Note: the PDK is modified. The flow below ran on ASAP7 with modified .lib files, in which the cells' delays, pin capacitances and power were randomly rescaled. The results are therefore not those of the original ASAP7. The other PDK files (.lef, .gds, wire RC) are unchanged.

### src/rtl/gpio_bus_arbiter.sv
// Round-robin arbiter/sequencer sharing one GPIO register-slave port among NUM_REQ requesters.
// One transaction at a time: IDLE -> ISSUE -> (RWAIT) -> ACK, with optional owner lock for RMW.
module gpio_bus_arbiter #(
    parameter int NUM_REQ = 4,
    parameter int IDX_W   = 2
) (
    input  logic                  clk,
    input  logic                  reset_n,
    input  logic [NUM_REQ-1:0]    req,
    input  logic [NUM_REQ-1:0]    lock,
    input  logic [NUM_REQ-1:0]    we,
    input  logic [3*NUM_REQ-1:0]  addr,
    input  logic [32*NUM_REQ-1:0] wdata,
    output logic [NUM_REQ-1:0]    ack,
    output logic [31:0]           rdata,
    output logic [IDX_W-1:0]      owner,
    output logic                  busy,
    output logic [2:0]            m_address,
    output logic                  m_chipselect,
    output logic                  m_write_n,
    output logic [31:0]           m_writedata,
    input  logic [31:0]           m_readdata
);

    typedef enum logic [1:0] {IDLE, ISSUE, RWAIT, ACK} state_t;

    localparam logic [IDX_W:0] NUM_REQ_W = (IDX_W+1)'(NUM_REQ);

    state_t               state;
    logic [IDX_W-1:0]     cand_idx [NUM_REQ];
    logic [NUM_REQ-1:0]   owner_onehot;
    logic [IDX_W-1:0]     winner;
    logic                 any_req;

    // Candidate k is the requester k+1 places above the owner, wrapping; the last one is the owner itself.
    genvar gi;
    generate
        for (gi = 0; gi < NUM_REQ; gi++) begin : g_cand
            logic [IDX_W:0] cand_sum;
            logic [IDX_W:0] cand_wrap;
            assign cand_sum     = {1'b0, owner} + (IDX_W+1)'(gi + 1);
            assign cand_wrap    = (cand_sum >= NUM_REQ_W) ? (cand_sum - NUM_REQ_W) : cand_sum;
            assign cand_idx[gi] = IDX_W'(cand_wrap);
            assign owner_onehot[gi] = (owner == IDX_W'(gi));
        end
    endgenerate

    always_comb begin
        winner  = owner;
        any_req = |req;
        for (int k = NUM_REQ - 1; k >= 0; k--) begin
            if (req[cand_idx[k]]) begin
                winner = cand_idx[k];
            end
        end
        if (req[owner] && lock[owner]) begin
            winner = owner;
        end
    end

    always_ff @(posedge clk or negedge reset_n) begin
        if (!reset_n) begin
            state        <= IDLE;
            ack          <= '0;
            rdata        <= '0;
            busy         <= 1'b0;
            owner        <= IDX_W'(NUM_REQ - 1);
            m_address    <= 3'd0;
            m_chipselect <= 1'b0;
            m_write_n    <= 1'b1;
            m_writedata  <= 32'd0;
        end else begin
            ack <= '0;
            case (state)
                IDLE: begin
                    if (any_req) begin
                        owner        <= winner;
                        m_address    <= addr[3*int'(winner) +: 3];
                        m_writedata  <= wdata[32*int'(winner) +: 32];
                        m_write_n    <= ~we[winner];
                        m_chipselect <= 1'b1;
                        busy         <= 1'b1;
                        state        <= ISSUE;
                    end
                end
                ISSUE: begin
                    m_chipselect <= 1'b0;
                    m_write_n    <= 1'b1;
                    // m_write_n still carries the latched command during ISSUE.
                    if (!m_write_n) begin
                        ack   <= owner_onehot;
                        state <= ACK;
                    end else begin
                        state <= RWAIT;
                    end
                end
                RWAIT: begin
                    rdata <= m_readdata;
                    ack   <= owner_onehot;
                    state <= ACK;
                end
                ACK: begin
                    busy  <= 1'b0;
                    state <= IDLE;
                end
                default: state <= IDLE;
            endcase
        end
    end

endmodule
### config.mk
export PLATFORM = asap7
export DESIGN_NAME = gpio_bus_arbiter
export DESIGN_NICKNAME = d
export VERILOG_FILES = /design/src/rtl/gpio_bus_arbiter.sv
export SDC_FILE = /design/constraint.sdc
export NUM_CORES = 1
export LEC_CHECK = 0
export BUFFER_PORTS_ARGS = -buffer_cell BUFx2_ASAP7_75t_R
export CORE_ASPECT_RATIO = 1.75
export CORE_MARGIN = 1
export CORE_UTILIZATION = 56
export CORNER = TC
export CTS_CLUSTER_SIZE = 8
export DETAILED_ROUTE_END_ITERATION = 10
export PLACE_DENSITY = 0.88
export RECOVER_POWER = 50
export SKIP_LAST_GASP = 1
export SLEW_MARGIN = 20
export SYNTH_ARGS = -nofsm -noshare
export SYNTH_HDL_FRONTEND = slang
export SYNTH_SLANG_ARGS = --single-unit
export TC_NLDM_LIB_FILES = /design/modified/asap7sc7p5t_AO_RVT_TT_nldm_211120.lib /design/modified/asap7sc7p5t_INVBUF_RVT_TT_nldm_220122.lib /design/modified/asap7sc7p5t_OA_RVT_TT_nldm_211120.lib /design/modified/asap7sc7p5t_SIMPLE_RVT_TT_nldm_211120.lib /design/modified/asap7sc7p5t_SEQ_RVT_TT_nldm_220123.lib
### constraint.sdc
# times in ps, capacitances in fF
create_clock -name clk -period 1590 [get_ports clk]
set_input_delay 79.5 -clock clk [delete_from_list [all_inputs] [get_ports clk]]
set_output_delay 79.5 -clock clk [all_outputs]
set_load 1 [all_outputs]
### asap7_excerpts/config.mk
# Excerpt of asap7/config.mk
# The design's config.mk overrides what is set with ?=.
export DONT_USE_CELLS          = *x1p*_ASAP7* *xp*_ASAP7*
export DONT_USE_CELLS          += SDF* ICG*
export PLACE_DENSITY ?= 0.60
export MIN_ROUTING_LAYER       ?= M2
export MIN_CLK_ROUTING_LAYER   ?= M4
export MAX_ROUTING_LAYER       ?= M7
### asap7_excerpts/tech.lef
# Excerpt of asap7/lef/asap7_tech_1x_201209.lef
LAYER M1
  TYPE ROUTING ;
  DIRECTION VERTICAL ;
  PITCH 0.036 ;
  WIDTH 0.018 ;
END M1
LAYER M2
  TYPE ROUTING ;
  DIRECTION HORIZONTAL ;
  WIDTH 0.018 ;
  PITCH 0.045 0.036 ;
END M2
LAYER M3
  TYPE ROUTING ;
  DIRECTION VERTICAL ;
  PITCH 0.036 ;
  WIDTH 0.018 ;
END M3
LAYER M4
  TYPE ROUTING ;
  DIRECTION HORIZONTAL ;
  PITCH 0.048 ;
  WIDTH 0.024 ;
END M4
LAYER M5
  TYPE ROUTING ;
  DIRECTION VERTICAL ;
  PITCH 0.048 ;
  WIDTH 0.024 ;
END M5
LAYER M6
  TYPE ROUTING ;
  DIRECTION HORIZONTAL ;
  PITCH 0.064 ;
  WIDTH 0.032 ;
END M6
LAYER M7
  TYPE ROUTING ;
  DIRECTION VERTICAL ;
  PITCH 0.064 ;
  WIDTH 0.032 ;
  TYPE ROUTING ;
  DIRECTION VERTICAL ;
END M7
# Excerpt of asap7/lef/asap7sc7p5t_28_R_1x_220121a.lef
SITE asap7sc7p5t
  CLASS CORE ;
  SIZE 0.054 BY 0.270 ;
END asap7sc7p5t
### asap7_excerpts/setRC.tcl
# Excerpt of asap7/setRC.tcl
# kohm/um and fF/um, for estimates until the routed wires are extracted.
set_layer_rc -layer M2 -resistance 4.62311E-02 -capacitance 1.84542E-01
set_layer_rc -layer M3 -resistance 3.63251E-02 -capacitance 1.53955E-01
set_layer_rc -layer M4 -resistance 2.03083E-02 -capacitance 1.89434E-01
set_layer_rc -layer M5 -resistance 1.93005E-02 -capacitance 1.71593E-01
set_layer_rc -layer M6 -resistance 1.18619E-02 -capacitance 1.76146E-01
set_layer_rc -layer M7 -resistance 1.25311E-02 -capacitance 1.47030E-01
set_wire_rc -signal -resistance 3.23151E-02 -capacitance 1.73323E-01
set_wire_rc -clock -resistance 5.13971E-02 -capacitance 1.44549E-01
### asap7_excerpts/modified/cells.lib
/* modified .lib: these are not the original PDK's values */
/* Excerpt of the modified library that the flow read. Cells: for some kinds of gate, the type with
   the most instances after synthesis of the first run. Some cells of the worst setup path after
   layout of the first run are included. Delay tables are given for some arcs of that path, cut to
   the rows and columns near its slews and loads. Of an arc's conditions, only those that set its
   delay on the path are kept. Further tables are examples, with their first few index points only.
   Units and nominal conditions, the same in each file, are given once. Everything else is left out.
   */
/* /design/modified/asap7sc7p5t_AO_RVT_TT_nldm_211120.lib (modified) */
library (asap7sc7p5t_AO_RVT_TT_nldm_211120) {
  delay_model : table_lookup;
  capacitive_load_unit (1,ff);
  leakage_power_unit : "1pW";
  time_unit : "1ps";
  voltage_unit : "1V";
  nom_voltage : 0.7;
  lu_table_template (delay_template_7x7_x1) {
    variable_1 : input_net_transition;
    variable_2 : total_output_net_capacitance;
  }
  cell (AO21x1_ASAP7_75t_R) {
    area : 0.08748;
    leakage_power () {
      value : 55.8132;
    }
    pin (Y) {
      direction : output;
      function : "(A1 * A2) + (B)";
    }
    pin (A1) {
      direction : input;
      capacitance : 0.695031;
    }
    pin (A2) {
      direction : input;
      capacitance : 0.712525;
    }
    pin (B) {
      direction : input;
      capacitance : 0.713421;
    }
  }
  cell (AO222x2_ASAP7_75t_R) {
    area : 0.17496;
    pin (Y) {
      direction : output;
      function : "(A1 * A2) + (B1 * B2) + (C1 * C2)";
      timing () {
        related_pin : "B1";
        timing_sense : positive_unate;
        timing_type : combinational;
        when : "(A1 * !A2 * B2 * C1 * !C2)";
        cell_fall (delay_template_7x7_x1) {
          index_1 ("40, 80, 160");
          index_2 ("1.44, 2.88, 5.76");
          values ( \
            "60.8499, 66.2057, 74.6674", \
            "71.7026, 77.1881, 85.7998", \
            "88.2446, 94.0653, 103.069" \
          );
        }
      }
    }
    pin (A1) {
      direction : input;
      capacitance : 0.684949;
    }
    pin (A2) {
      direction : input;
      capacitance : 0.643332;
    }
    pin (B1) {
      direction : input;
      capacitance : 0.680498;
    }
    pin (B2) {
      direction : input;
      capacitance : 0.623807;
    }
    pin (C1) {
      direction : input;
      capacitance : 0.73643;
    }
    pin (C2) {
      direction : input;
      capacitance : 0.682234;
    }
  }
}
/* /design/modified/asap7sc7p5t_INVBUF_RVT_TT_nldm_220122.lib (modified) */
library (asap7sc7p5t_INVBUF_RVT_TT_nldm_211120) {
  lu_table_template (delay_template_7x7_x1) {
    variable_1 : input_net_transition;
    variable_2 : total_output_net_capacitance;
  }
  cell (BUFx2_ASAP7_75t_R) {
    area : 0.0729;
    leakage_power () {
      value : 80.4913;
    }
    pin (Y) {
      direction : output;
      function : "A";
    }
    pin (A) {
      direction : input;
      capacitance : 0.673192;
    }
  }
  cell (BUFx6f_ASAP7_75t_R) {
    area : 0.1458;
    pin (Y) {
      direction : output;
      function : "A";
      timing () {
        related_pin : "A";
        timing_sense : positive_unate;
        timing_type : combinational;
        cell_fall (delay_template_7x7_x1) {
          index_1 ("80, 160, 320");
          index_2 ("23.04, 46.08, 92.16");
          values ( \
            "81.5231, 102.893, 144.9", \
            "101.835, 123.33, 165.363", \
            "130.026, 152.167, 193.823" \
          );
        }
      }
    }
    pin (A) {
      direction : input;
      capacitance : 1.51562;
    }
  }
  cell (INVx1_ASAP7_75t_R) {
    area : 0.04374;
    leakage_power () {
      value : 43.9966;
    }
    pin (Y) {
      direction : output;
      function : "!A";
      timing () {
        related_pin : "A";
        timing_sense : negative_unate;
        timing_type : combinational;
        cell_rise (delay_template_7x7_x1) {
          index_1 ("5, 10, 20");
          index_2 ("0.72, 1.44, 2.88");
          values ( \
            "12.0875, 17.2222, 27.2571", \
            "15.2239, 20.3278, 30.2976", \
            "20.2881, 26.7201, 37.038" \
          );
        }
      }
    }
    pin (A) {
      direction : input;
      capacitance : 0.657124;
    }
  }
}
/* /design/modified/asap7sc7p5t_OA_RVT_TT_nldm_211120.lib (modified) */
library (asap7sc7p5t_OA_RVT_TT_nldm_211120) {
  lu_table_template (delay_template_7x7_x1) {
    variable_1 : input_net_transition;
    variable_2 : total_output_net_capacitance;
  }
  power_lut_template (power_template_7x7_x1) {
    variable_1 : input_transition_time;
    variable_2 : total_output_net_capacitance;
  }
  cell (OA21x2_ASAP7_75t_R) {
    area : 0.10206;
    leakage_power () {
      value : 113.806;
    }
    pin (Y) {
      direction : output;
      function : "(A1 * B) + (A2 * B)";
      internal_power () {
        related_pin : "B";
        when : "(!A1 * A2)";
        rise_power (power_template_7x7_x1) {
          index_1 ("5, 10");
          index_2 ("1.44, 2.88");
          values ( \
            "0.257448, 0.269889", \
            "0.25196, 0.264026" \
          );
        }
      }
    }
    pin (A1) {
      direction : input;
      capacitance : 0.604606;
    }
    pin (A2) {
      direction : input;
      capacitance : 0.637531;
    }
    pin (B) {
      direction : input;
      capacitance : 0.624193;
    }
  }
  cell (OA31x2_ASAP7_75t_R) {
    area : 0.2187;
    pin (Y) {
      direction : output;
      function : "(A1 * B1) + (A2 * B1) + (A3 * B1)";
      timing () {
        related_pin : "A1";
        timing_sense : positive_unate;
        timing_type : combinational;
        cell_rise (delay_template_7x7_x1) {
          index_1 ("40, 80, 160, 320");
          index_2 ("1.44, 2.88");
          values ( \
            "56.5662, 62.3981", \
            "71.334, 77.2594", \
            "92.0552, 98.3694", \
            "121.147, 128.136" \
          );
        }
      }
    }
    pin (A1) {
      direction : input;
      capacitance : 0.961114;
    }
    pin (A2) {
      direction : input;
      capacitance : 0.966086;
    }
    pin (A3) {
      direction : input;
      capacitance : 1.15937;
    }
    pin (B1) {
      direction : input;
      capacitance : 0.546962;
    }
  }
}
/* /design/modified/asap7sc7p5t_SIMPLE_RVT_TT_nldm_211120.lib (modified) */
library (asap7sc7p5t_SIMPLE_RVT_TT_nldm_211120) {
  lu_table_template (delay_template_7x7_x1) {
    variable_1 : input_net_transition;
    variable_2 : total_output_net_capacitance;
  }
  power_lut_template (power_template_7x7_x1) {
    variable_1 : input_transition_time;
    variable_2 : total_output_net_capacitance;
  }
  cell (AND2x2_ASAP7_75t_R) {
    area : 0.08748;
    leakage_power () {
      value : 130.314;
    }
    pin (Y) {
      direction : output;
      function : "(A * B)";
      timing () {
        related_pin : "A";
        timing_sense : positive_unate;
        timing_type : combinational;
        cell_rise (delay_template_7x7_x1) {
          index_1 ("5, 10");
          index_2 ("1.44, 2.88");
          values ( \
            "30.4135, 36.0217", \
            "32.3093, 37.9006" \
          );
        }
      }
      internal_power () {
        related_pin : "B";
        rise_power (power_template_7x7_x1) {
          index_1 ("5, 10");
          index_2 ("1.44, 2.88");
          values ( \
            "0.211867, 0.221459", \
            "0.207775, 0.217262" \
          );
        }
      }
    }
    pin (A) {
      direction : input;
      capacitance : 0.492993;
    }
    pin (B) {
      direction : input;
      capacitance : 0.536848;
    }
  }
  cell (NAND2x1_ASAP7_75t_R) {
    area : 0.08748;
    leakage_power () {
      value : 79.3749;
    }
    pin (Y) {
      direction : output;
      function : "(!A) + (!B)";
      timing () {
        related_pin : "A";
        timing_sense : negative_unate;
        timing_type : combinational;
        cell_rise (delay_template_7x7_x1) {
          index_1 ("80, 160");
          index_2 ("0.72, 1.44, 2.88");
          values ( \
            "44.9544, 53.6651, 67.6862", \
            "62.2671, 74.1553, 93.2761" \
          );
        }
      }
    }
    pin (A) {
      direction : input;
      capacitance : 1.15851;
    }
    pin (B) {
      direction : input;
      capacitance : 1.15869;
    }
  }
  cell (NOR2x1_ASAP7_75t_R) {
    area : 0.08748;
    leakage_power () {
      value : 68.1121;
    }
    pin (Y) {
      direction : output;
      function : "(!A * !B)";
      timing () {
        related_pin : "A";
        timing_sense : negative_unate;
        timing_type : combinational;
        cell_rise (delay_template_7x7_x1) {
          index_1 ("5, 10, 20");
          index_2 ("0.72, 1.44");
          values ( \
            "13.1046, 17.066", \
            "15.2276, 19.2204", \
            "18.5984, 23.0413" \
          );
        }
      }
    }
    pin (A) {
      direction : input;
      capacitance : 1.20163;
    }
    pin (B) {
      direction : input;
      capacitance : 1.22062;
    }
  }
  cell (OR2x2_ASAP7_75t_R) {
    area : 0.08748;
    leakage_power () {
      value : 75.093;
    }
    pin (Y) {
      direction : output;
      function : "(A) + (B)";
      timing () {
        related_pin : "A";
        timing_sense : positive_unate;
        timing_type : combinational;
        cell_rise (delay_template_7x7_x1) {
          index_1 ("5, 10, 20");
          index_2 ("1.44, 2.88, 5.76");
          values ( \
            "27.2875, 32.2632, 41.1641", \
            "29.8894, 34.8886, 43.7936", \
            "34.8557, 39.7904, 48.6917" \
          );
        }
      }
    }
    pin (A) {
      direction : input;
      capacitance : 0.663799;
    }
    pin (B) {
      direction : input;
      capacitance : 0.682201;
    }
  }
  cell (TIEHIx1_ASAP7_75t_R) {
    area : 0.04374;
    leakage_power () {
      value : 0.727771;
    }
    pin (H) {
      direction : output;
      function : "1";
    }
  }
  cell (XNOR2x2_ASAP7_75t_R) {
    area : 0.16038;
    leakage_power () {
      value : 160.845;
    }
    pin (Y) {
      direction : output;
      function : "(A * B) + (!A * !B)";
      timing () {
        related_pin : "A";
        timing_sense : positive_unate;
        timing_type : combinational;
        when : "B";
        cell_rise (delay_template_7x7_x1) {
          index_1 ("5, 10, 20");
          index_2 ("1.44, 2.88, 5.76");
          values ( \
            "25.0254, 29.2488, 36.5017", \
            "26.3449, 30.5677, 37.8221", \
            "28.914, 33.1229, 40.3502" \
          );
        }
      }
    }
    pin (A) {
      direction : input;
      capacitance : 1.16719;
    }
    pin (B) {
      direction : input;
      capacitance : 1.12842;
    }
  }
}
/* /design/modified/asap7sc7p5t_SEQ_RVT_TT_nldm_220123.lib (modified) */
library (asap7sc7p5t_SEQ_RVT_TT_nldm_220123) {
  lu_table_template (delay_template_7x7) {
    variable_1 : input_net_transition;
    variable_2 : total_output_net_capacitance;
  }
  power_lut_template (passive_power_template_7x1) {
    variable_1 : input_transition_time;
  }
  cell (DFFASRHQNx1_ASAP7_75t_R) {
    area : 0.37908;
    leakage_power () {
      value : 173.133;
    }
    pin (QN) {
      direction : output;
      function : "IQN";
      timing () {
        related_pin : "CLK";
        timing_sense : non_unate;
        timing_type : rising_edge;
        cell_fall (delay_template_7x7) {
          index_1 ("40, 80");
          index_2 ("2.88, 5.76");
          values ( \
            "137.234, 160.881", \
            "151.703, 175.356" \
          );
        }
      }
    }
    pin (CLK) {
      direction : input;
      capacitance : 0.481415;
      internal_power () {
        when : "(!D * !RESETN * !SETN * !QN)";
        rise_power (passive_power_template_7x1) {
          index_1 ("5, 10, 20");
          values ( \
            "0.312406, 0.309006, 0.303297" \
          );
        }
      }
    }
    pin (D) {
      direction : input;
      capacitance : 0.584146;
    }
    pin (RESETN) {
      direction : input;
      capacitance : 0.769382;
    }
    pin (SETN) {
      direction : input;
      capacitance : 1.12263;
    }
    ff (IQN,IQNN) {
      clear : "!SETN";
      clocked_on : "CLK";
      next_state : "!D";
      preset : "!RESETN";
    }
  }
}
The following results are with the modified .lib, not the original.
# The excerpt's cells in the synthesized netlist of the first run
# synth_cell_usage
cell_type	count	total_area_um2
AND2x2	213	18.633
INVx1	82	3.587
DFFASRHQNx1	78	29.568
OA21x2	75	7.654
OA31x2	70	15.309
OR2x2	41	3.587
AO21x1	40	3.499
BUFx2	35	2.552
NOR2x1	34	2.974
NAND2x1	12	1.050
BUFx6f	7	1.021
XNOR2x2	2	0.321
AO222x2	1	0.175
TIEHIx1	1	0.044
other types (19)	39	4.243
all cells	730	94.216

# Cell delays on the worst setup path of the routed design of the first run
# With extracted wires. A load is pins plus wire; the timer also models wire resistance, so a delay can differ from the table's value at that load.
# layout_path_start
path_kind	reg2reg
launch_clk_at_ps	118.2
# layout_path_arcs
cell_type	arc	edge_in_out	input_wire_delay_ps	input_slew_ps	fanout	output_load_fF	cell_delay_ps
DFFASRHQNx1	CLK -> QN	rise -> fall	0.0	42.9	2	4.81	153.9
BUFx6f	A -> Y	fall -> fall	0.4	93.7	90	61.12	111.3
NAND2x1	A -> Y	fall -> rise	16.0	148.2	2	1.92	77.2
OAI21x1	B -> Y	rise -> fall	0.2	80.8	1	1.08	33.6
AO222x2	B1 -> Y	fall -> fall	0.1	47.0	1	0.91	60.8
AO21x2	A2 -> Y	fall -> fall	0.1	20.2	2	3.50	39.8
NAND2x2	B -> Y	fall -> rise	0.3	24.3	16	18.27	71.9
BUFx3	A -> Y	rise -> rise	5.9	193.4	21	25.04	122.3
OA31x2	A1 -> Y	rise -> rise	15.5	149.3	1	0.87	86.8
OA31x2	B1 -> Y	rise -> rise	0.1	20.6	1	0.81	43.8
# layout_capture
t_arrival_ps	958.2
required_ps	1676.7
slack_ps	718.5

The following results are with the modified .lib, not the original.
==> results.json, run 1 <==
{
  "status": "complete, but fails checks",
  "violations": "slew limit",
  "ys_ff_latch": 78,
  "antenna_left": 0,
  "layout_common_cells": "BUFx2 (303), AND2x2 (213), INVx1 (83)",
  "synthCells": 730,
  "fin_crit_ps": 871.5,
  "htreeDepth": 3,
  "fmax_mhz": 1147,
  "avgSynthCellArea_sq_um": 0.1291,
  "wl_m4_um": 281,
  "dp_hpwl_um": 1744,
  "cpMaxStageDelayCell": "DFFASRHQNx1",
  "die_area_sq_um": 226.2,
  "synth-compound-area-share_pct": 30.38,
  "layout_commonest_cell": "BUFx2",
  "wl_um": 2261,
  "tightest_slew_ps": 351.9,
  "holdCritPathClass": "input port to async pin",
  "finalWorstSetupSlack_ps": 718.5,
  "hold_viol_final": 0,
  "reg2reg_to": "m_writedata[20]$_DFFE_PN0P_",
  "numCtsBuffers": 9,
  "cpMostUsedCell": "OA31x2",
  "dr_wl_m3_um": 1148,
  "drtPass1Iterations": 3,
  "synth_comb_area_leader": "compound AO/OA/AOI/OAI gates",
  "worstPathArrival_ps": 958,
  "seq_area_frac_synth_pct": 31.38,
  "max-cap-violations": 0,
  "synth_xor_area_share_pct": 0.3405,
  "grt_usage_pct": 12.20,
  "initial_utilization_pct": 56.67,
  "dp_slack_ps": 741.9,
  "synth_cell_types": 33,
  "path_class": "flip-flop to flip-flop",
  "slowest_delay_ps": 154,
  "cts_root_buf": "BUFx4",
  "drv_slew": 49,
  "cp-start-kind": "flip-flop",
  "core_area_sq_um": 166.3,
  "setup_violations": 0,
  "wl_per_cell_um": 1.866,
  "die_x_um": 11.81,
  "drcViolationCount": 0,
  "nets": 1267,
  "grt_pass1_wl_um": 3524,
  "fin_skew_ps": 8.355,
  "drive_gt1_share_pct": 68.51,
  "clk_pin_slew_ps": 44,
  "place_area_sq_um": 117.3,
  "area_growth_pct": 29.67,
  "vias": 7473,
  "rows": 63,
  "critical_path_required_ps": 1677,
  "r2r_setup_slack_ps": 718,
  "fin_tns_setup_ps": 0,
  "rsz0062_at_grt": "no",
  "r2r_cells": 9,
  "detail_route.vias_per_cell": 6.166,
  "gp_congestion": 0.5648,
  "critPathCaptureType": "flip-flop",
  "fp.dieH_um": 19.16,
  "whs_ps": 6.314,
  "synthAdderAreaFrac_pct": 0,
  "path_max_fanout": 90,
  "slew_headroom_pct": -9.973,
  "grt_overflow_total": 0,
  "path_cells": "BUFx6f > NAND2x1 > OAI21x1 > AO222x2 > AO21x2 > NAND2x2 > BUFx3 > OA31x2 > OA31x2",
  "drtIter0Drc": 95,
  "vdd_drop_max_uv": 3060,
  "period_share_pct": 54.81,
  "synth-simple-area-share_pct": 28.97,
  "io_pins": 262,
  "powerDensity_nw_per_um2": 5683,
  "tritoncts": "built",
  "insertedDiodeCount": 0,
  "cts_max_path_buffers": 2,
  "clock_latency_ps": 119,
  "cts_num_sinks": 78,
  "grt_pass1_vias": 7428,
  "cts_resized": 0,
  "wl_m2_um": 661,
  "p_leak_nw": 60.09,
  "syn_area_sq_um": 94.22,
  "r2r_start": "owner[0]$_DFFE_PN1P_",
  "grt_max_degree": 91,
  "stdcell_area_sq_um": 122.2,
  "io_buffers": 261,
  "yosysWarnings": 1
}
-- cell usage after synthesis (all sizes together) --
library cell,number,share of area (%)
TIEHI,1,0.046
OA31,70,16
AND2,213,20
AO222,1,0.19
OAI21,1,0.12
OA22,2,0.31
INV,84,4.0
AND3,5,0.46
OA211,4,0.50
AOI21,2,0.25
OR4,1,0.11
OA21,75,8.1
OR2,41,3.8
AO22,1,0.14
AO21,41,3.8
XNOR2,2,0.34
AO221,1,0.15
AND4,1,0.11
NAND2,13,1.3
OR3,3,0.28
AOI211,1,0.19
DFFASRHQN,78,31
NOR2,34,3.2
AO32,1,0.12
AOI221,1,0.22
BUF,53,4.9
-- registers in the layout (all words and copies together) (netlist names) --
signal	cells
ack	4
m_writedata	32
m_write_n	1
owner	2
rdata	32
state	2
busy	1
m_address	3
m_chipselect	1
-- routing by layer --
layer,track usage [%],share of wire (%)
M2,22.64,29
M5,6.001,7.5
M4,4.547,12
M6,0,0
M7,0,0
M3,26.29,51
-- area by class of cell --
class	instances	area [sq um]
Tie cell	78	3.412
Inverter	84	3.791
Fill cell	850	44.09
Clock buffer	12	1.560
Multi-Input combinational cell	514	56.25
Timing Repair Buffer	316	23.62
Sequential cell	78	29.57
Clock inverter	4	0.2916
Tap cell	126	3.674
-- kinds of logic (layout without fill, tap and decap cells) --
logic type,after synthesis,in the layout
AO/OA/AOI/OAI,201,201
XOR/XNOR,2,2
buffers and inverters,137,416
flip-flops,78,78
other,1,78
AND/OR/NAND/NOR,311,311
-- power breakdown --
group	switching, mW	internal, mW	leakage [nW]
Combinational	0.195	0.313	50.3
Clock	0.0221	0.0279	1.46
Sequential	0.0178	0.118	8.31
Total	0.235	0.459	60.1
-- critical path: cells and delay by family (launching register included) --
| kind | cells | cell delay, ps |
|---|---|---|
| buf+inv | 2 | 234 |
| simple gates | 2 | 149 |
| flops | 1 | 154 |
| compound gates | 5 | 265 |
-- timing repair --
action | in CTS | in global routing
hold buffers | 35 | 7
hold endpoints to repair | 61 | 7
setup buffers | 0 | 0
-- metrics by stage --
stage	power [mW]	util, %	instances
3_5_place_dp	0.6441	70.57	1154
5_1_grt	0.7162	73.48	1212
2_1_floorplan	0.5813	-	807
6_report	0.6943	73.48	1212
3_3_place_gp	0.6309	70.06	1148
4_1_cts	0.6941	73.22	1205
-- worst max path at each step --
stage                               startpoint                     endpoint
after floorplan           owner[0]$_DFFE_PN1P_     m_address[1]$_DFFE_PN0P_
after global placement    owner[0]$_DFFE_PN1P_  m_writedata[11]$_DFFE_PN0P_
after detailed placement  owner[0]$_DFFE_PN1P_  m_writedata[20]$_DFFE_PN0P_
after CTS                 owner[0]$_DFFE_PN1P_  m_writedata[17]$_DFFE_PN0P_
after global routing      owner[0]$_DFFE_PN1P_  m_writedata[17]$_DFFE_PN0P_
final                     owner[0]$_DFFE_PN1P_  m_writedata[20]$_DFFE_PN0P_
(Power assumes the default switching activity.)
==> run 2, diff against run 1 <==
- ABC_AREA: not set -> 1
- CORE_UTILIZATION: 56 -> 51
- PLACE_DENSITY: 0.88 -> 0.83
- clock period: 1590 -> 900 ps (I/O delays scaled with it)
The following results are with the modified .lib, not the original.
==> run 2 against run 1 <==
The flow still finishes with violations (slew limit); setup slack worse by 640 ps; die area down 1.7%; via count up 9.7%; flip-flop and latch count unchanged; clock skew up 1.9 ps; critical path depth up 4; hold slack worse by 2.5 ps; cell count up 17%; count of clock-buffer cells in the layout down 2; global-route usage up 1.3 points; register-to-register slack worse by 640 ps; first-iteration DRC count up 7.4%; largest cell class unchanged.
==> results.json, run 2 <==
{
  "drcViolationCount": 0,
  "cpMostUsedCell": "AOI21x1",
  "synth_cell_types": 25,
  "clock_latency_ps": 122,
  "violations": "slew limit",
  "r2r_setup_slack_ps": 80,
  "whs_ps": 3.860,
  "drive_gt1_share_pct": 41.38,
  "synthTopCellsByCount": "INVx1 (213), AOI21x1 (139), NOR2x1 (101)",
  "dp_hpwl_um": 1651,
  "synth_top_area_cell": "DFFASRHQNx1",
  "nets": 1481,
  "setup_violations": 0,
  "status": "complete, but fails checks",
  "critical_path_required_ps": 993,
  "tritoncts": "built",
  "hold_viol_final": 0,
  "gp_congestion": 0.5570,
  "fillers": 755,
  "stdcell_area_sq_um": 127.7,
  "clk_pin_slew_ps": 50,
  "place_area_sq_um": 108.8,
  "die_x_um": 11.71,
  "wl_um": 2448,
  "hold_path_depth": 4,
  "grt_max_degree": 65,
  "cp-start-kind": "flip-flop",
  "fin_tns_setup_ps": 0,
  "drtIter0Drc": 102,
  "path_max_fanout": 21,
  "critPathCaptureType": "flip-flop",
  "synth_top_area_share_pct": 35.15,
  "fin_crit_ps": 820.3,
  "layout_common_cells": "BUFx2 (486), INVx1 (212), AOI21x1 (139)",
  "path_class": "flip-flop to flip-flop",
  "cts_num_sinks": 78,
  "io_buffers": 261,
  "slew_headroom_pct": -4.668,
  "rsz0062_at_grt": "no",
  "grt_pass1_vias": 8185,
  "core_area_sq_um": 161.8,
  "path_cells": "BUFx3 > AND2x2 > INVx1 > AO21x1 > AND2x2 > AOI21x1 > XOR2x2 > BUFx3 > AOI21x1 > AOI21x1 > BUFx2 > AOI21x1 > BUFx2",
  "rows": 62,
  "fp.dieH_um": 18.99,
  "grt_overflow_total": 0,
  "avgSynthCellArea_sq_um": 0.1132,
  "synthFlopType": "DFFASRHQNx1",
  "initial_utilization_pct": 51.99,
  "wl_per_cell_um": 1.719,
  "grt_usage_pct": 13.47,
  "insertedDiodeCount": 0,
  "cpMaxStageDelayCell": "DFFASRHQNx1",
  "drtPass1Iterations": 4,
  "holdCritPathClass": "input port to flip-flop",
  "die_area_sq_um": 222.3,
  "yosys-top-cells-area": "DFFASRHQNx1 (35%), AOI21x1 (19%), INVx1 (11%)",
  "tightest_slew_ps": 334.9,
  "syn_area_sq_um": 84.13,
  "reg.largest.list": "m_writedata: 32 flops, rdata: 32 flops, ack: 4 flops",
  "synthArstFlopShare_pct": 100.0,
  "grt_pass1_wl_um": 3885,
  "fin_skew_ps": 10.25,
  "slowest_delay_ps": 132,
  "fmax_mhz": 1219,
  "antenna_left": 0,
  "ys_ff_latch": 78,
  "worstPathArrival_ps": 913,
  "r2r_cells": 13,
  "max-cap-violations": 0,
  "cts_root_buf": "BUFx4",
  "synthCells": 743,
  "layout_commonest_cell": "BUFx2",
  "area_growth_pct": 51.80,
  "period_share_pct": 91.14,
  "yosysWarnings": 1,
  "numCtsBuffers": 9,
  "synth_most_common_cell": "INVx1",
  "io_pins": 262,
  "cts_max_path_buffers": 2,
  "detail_route.vias_per_cell": 5.755,
  "htreeDepth": 3,
  "seq_area_frac_synth_pct": 35.15,
  "vias": 8195,
  "post-route-util_pct": 78.92,
  "drv_slew": 45
}
## run 2: cell count changes in the layout (fill, tap and decap cells not counted), moves of 45 or more
cell and change:
AND2x2 -204, BUFx2 +183, AOI21x1 +137, INVx1 +129, OA21x2 -74, OA31x2 -70
NOR2x1 +67, NAND2x1 +50, OAI21x1 +45
## run 2: layout make-up
| type | instances | area [sq um] | area share (%) |
|---|---|---|---|
| tie cells | 78 | 3.412 | 2.672 |
| clock buffers | 10 | 1.239 | 0.9704 |
| clock inverters | 6 | 1.254 | 0.9818 |
| repair buffers | 502 | 37.25 | 29.17 |
| multi-input cells | 410 | 41.77 | 32.71 |
| well taps | 124 | 3.616 | 2.831 |
| inverters | 216 | 9.594 | 7.512 |
| flip-flops and latches | 78 | 29.57 | 23.15 |
## run 2: per-stage QoR
stage                     setup WS [ps]  cells
after floorplan                   260.6    820
after global placement            183.7   1183
after detailed placement          178.8   1183
after CTS                         89.82   1424
after global routing              60.93   1424
final                             79.72   1424
## run 2: path summary, 6_finish.rpt
| kind | from | endpoint |
|---|---|---|
| setup / recovery | owner[0]$_DFFE_PN1P_ | m_writedata[4]$_DFFE_PN0P_ |
| hold / removal | m_readdata[20] | rdata[20]$_DFFE_PN0P_ |
| setup reg to reg | owner[0]$_DFFE_PN1P_ | m_writedata[4]$_DFFE_PN0P_ |
| hold reg to reg | m_chipselect$_DFFE_PN0P_ | m_chipselect$_DFFE_PN0P_ |
| max in group asynchronous | reset_n | m_write_n$_DFFE_PN1P_ |
| min in group asynchronous | reset_n | owner[1]$_DFFE_PN1P_ |
## run 2: critical path, delay by kind of cell, from the launching register on
family / cells / cell delay, ps
AO/OA/AOI/OAI: 5 / 131
XOR/XNOR: 1 / 78
flip-flops: 1 / 132
AND/OR/NAND/NOR: 2 / 115
buffers and inverters: 5 / 322
## run 2: per-layer routing
layer	track usage [%]	wire length [um]	part of all wire, %	vias to the layer above
M1	-	-	-	3237
M2	24.86	680	28	4169
M3	30.59	1306	53	654
M4	4.849	320	13	135
M5	4.890	141	5.8	0
M6	0	0	0	0
M7	0	0	0	-
## run 2: repair_timing
item / in CTS / in global routing
setup endpoints to repair: 0 / 0
setup buffers: 0 / 0
hold buffers: 225 / 0
hold endpoints to repair: 114 / 0
## run 2: cells by family (layout without fill, tap and decap cells)
kind of cell | count (synthesis) | in the layout | synth area share, %
compound gates | 226 | 226 | 30.00
xor+xnor | 4 | 4 | 0.7626
other cells | 1 | 78 | 0.05199
buf+inv | 254 | 734 | 15.15
simple gates | 180 | 180 | 18.89
flops | 78 | 78 | 35.15
Power of run 2 is not shown: default switching activity piles up to over one toggle a cycle in this logic, so the estimate is an artifact.
==> run 3, diff against run 2 <==
- CORE_MARGIN: 1 -> 3
- SLEW_MARGIN: 20 -> not set
The following results are with the modified .lib, not the original.
==> run 3 against run 2 <==
The flow still finishes with violations (slew limit); hold slack gained 3.1 ps; cell area down 0.14%; setup slack got worse by 51 ps; largest cell class unchanged.
==> results.json, run 3 (synthesized netlist as in run 2, its figures left out) <==
{
  "status": "complete, but fails checks",
  "violations": "slew limit",
  "dp_hpwl_um": 2209,
  "initial_utilization_pct": 51.99,
  "drv_slew": 48,
  "nets": 1481,
  "grt_pass1_vias": 8205,
  "post-route-util_pct": 78.82,
  "die_x_um": 15.71,
  "grt_pass1_wl_um": 4500,
  "path_class": "flip-flop to flip-flop",
  "grt_overflow_total": 0,
  "fin_cells": 1424,
  "cts_max_path_buffers": 2,
  "clock_latency_ps": 122,
  "core_area_sq_um": 161.8,
  "fmax_mhz": 1148,
  "path_max_fanout": 22,
  "fin_crit_ps": 871.1,
  "seq_area_sq_um": 29.57,
  "wl_um": 3017,
  "critical_path_required_ps": 993,
  "drcViolationCount": 0,
  "io_buffers": 261,
  "cts_num_sinks": 78,
  "htreeDepth": 3,
  "area_growth_pct": 51.59,
  "gp_congestion": 0.5616,
  "period_share_pct": 96.79,
  "layout_commonest_cell": "BUFx2",
  "setup_violations": 0,
  "fp.dieH_um": 22.99,
  "numCtsBuffers": 9,
  "layout_common_cells": "BUFx2 (487), INVx1 (212), AOI21x1 (139)",
  "io_pins": 262,
  "dpl.cell_count": 1182,
  "rows": 62,
  "slew_headroom_pct": -18.41,
  "rsz0062_at_grt": "no",
  "holdCritPathClass": "input port to flip-flop",
  "worstPathArrival_ps": 964,
  "hold_viol_final": 0,
  "grt_max_degree": 48,
  "insertedDiodeCount": 0,
  "cts_root_buf": "BUFx4",
  "tritoncts": "built",
  "antenna_left": 0,
  "multi_input_area_sq_um": 41.77,
  "tightest_slew_ps": 378.9,
  "drtIter0Drc": 101,
  "fin_skew_ps": 10.79,
  "critPathCaptureType": "flip-flop",
  "detail_route.vias_per_cell": 5.802,
  "max-cap-violations": 0,
  "postCtsSetupRepairBufs": 0,
  "clk_pin_slew_ps": 52,
  "die_area_sq_um": 361.1,
  "fillers": 745,
  "fin_tns_setup_ps": 0,
  "postCtsHoldBufs": 226,
  "drive_gt1_share_pct": 41.38,
  "grt_usage_pct": 9.963,
  "wl_per_cell_um": 2.119,
  "drtPass1Iterations": 4,
  "cp-start-kind": "flip-flop",
  "reg.largest.list": "m_writedata: 32 flops, rdata: 32 flops, ack: 4 flops",
  "vias": 8262
}
-- run 3: per-layer routing --
metal | wire (um) | vias up | track usage [%]
M5 | 295 | 0 | 5.776
M6 | 0 | 0 | 0
M2 | 811 | 4264 | 16.58
M4 | 500 | 132 | 6.677
M7 | 0 | - | 0
M1 | - | 3237 | -
M3 | 1408 | 629 | 19.92
-- run 3: worst paths after layout --
path	from	endpoint	slack [ps]	cells after the start
max	owner[0]$_DFFE_PN1P_	m_address[2]$_DFFE_PN0P_	29	13
min	wdata[108]	m_writedata[12]$_DFFE_PN0P_	7	6
max reg2reg	owner[0]$_DFFE_PN1P_	m_address[2]$_DFFE_PN0P_	29	13
min reg2reg	m_chipselect$_DFFE_PN0P_	m_chipselect$_DFFE_PN0P_	101	1
max in group asynchronous	reset_n	state[1]$_DFFE_PN0P_	713	5
min in group asynchronous	reset_n	owner[1]$_DFFE_PN1P_	37	5
-- run 3: worst max-delay path, stage by stage (launching register included) --
cell         delay, ps
DFFASRHQNx1        146
BUFx3               97
AND2x2              75
INVx1               37
AO21x1              35
AND2x2              40
AOI21x1             27
XOR2x2              81
BUFx3              116
AOI21x1             40
AOI21x1             18
BUFx2               52
AOI21x1             16
BUFx2               38
-- run 3: area by class of cell --
cell class / instances / area share (%)
tie: 78 / 2.675
sequential: 78 / 23.19
timing repair buffer: 502 / 29.11
clock inverter: 7 / 1.200
clock buffer: 9 / 0.7202
tap: 124 / 2.835
inverter: 216 / 7.523
multi-input combinational: 410 / 32.75
-- run 3: through the flow --
| stage | setup WS [ps] | area, sq um | hold WS (ps) |
|---|---|---|---|
| 4_1_cts | 44.08 | 127.6 | 3.673 |
| 6_report | 28.90 | 127.5 | 6.971 |
| 3_5_place_dp | 130.1 | 108.6 | 79.69 |
| 3_3_place_gp | 140.8 | 108.6 | 79.38 |
| 2_1_floorplan | 260.6 | 87.49 | -1.935 |
| 5_1_grt | 7.517 | 127.5 | 5.826 |
Power of run 3 is left out for the same reason.
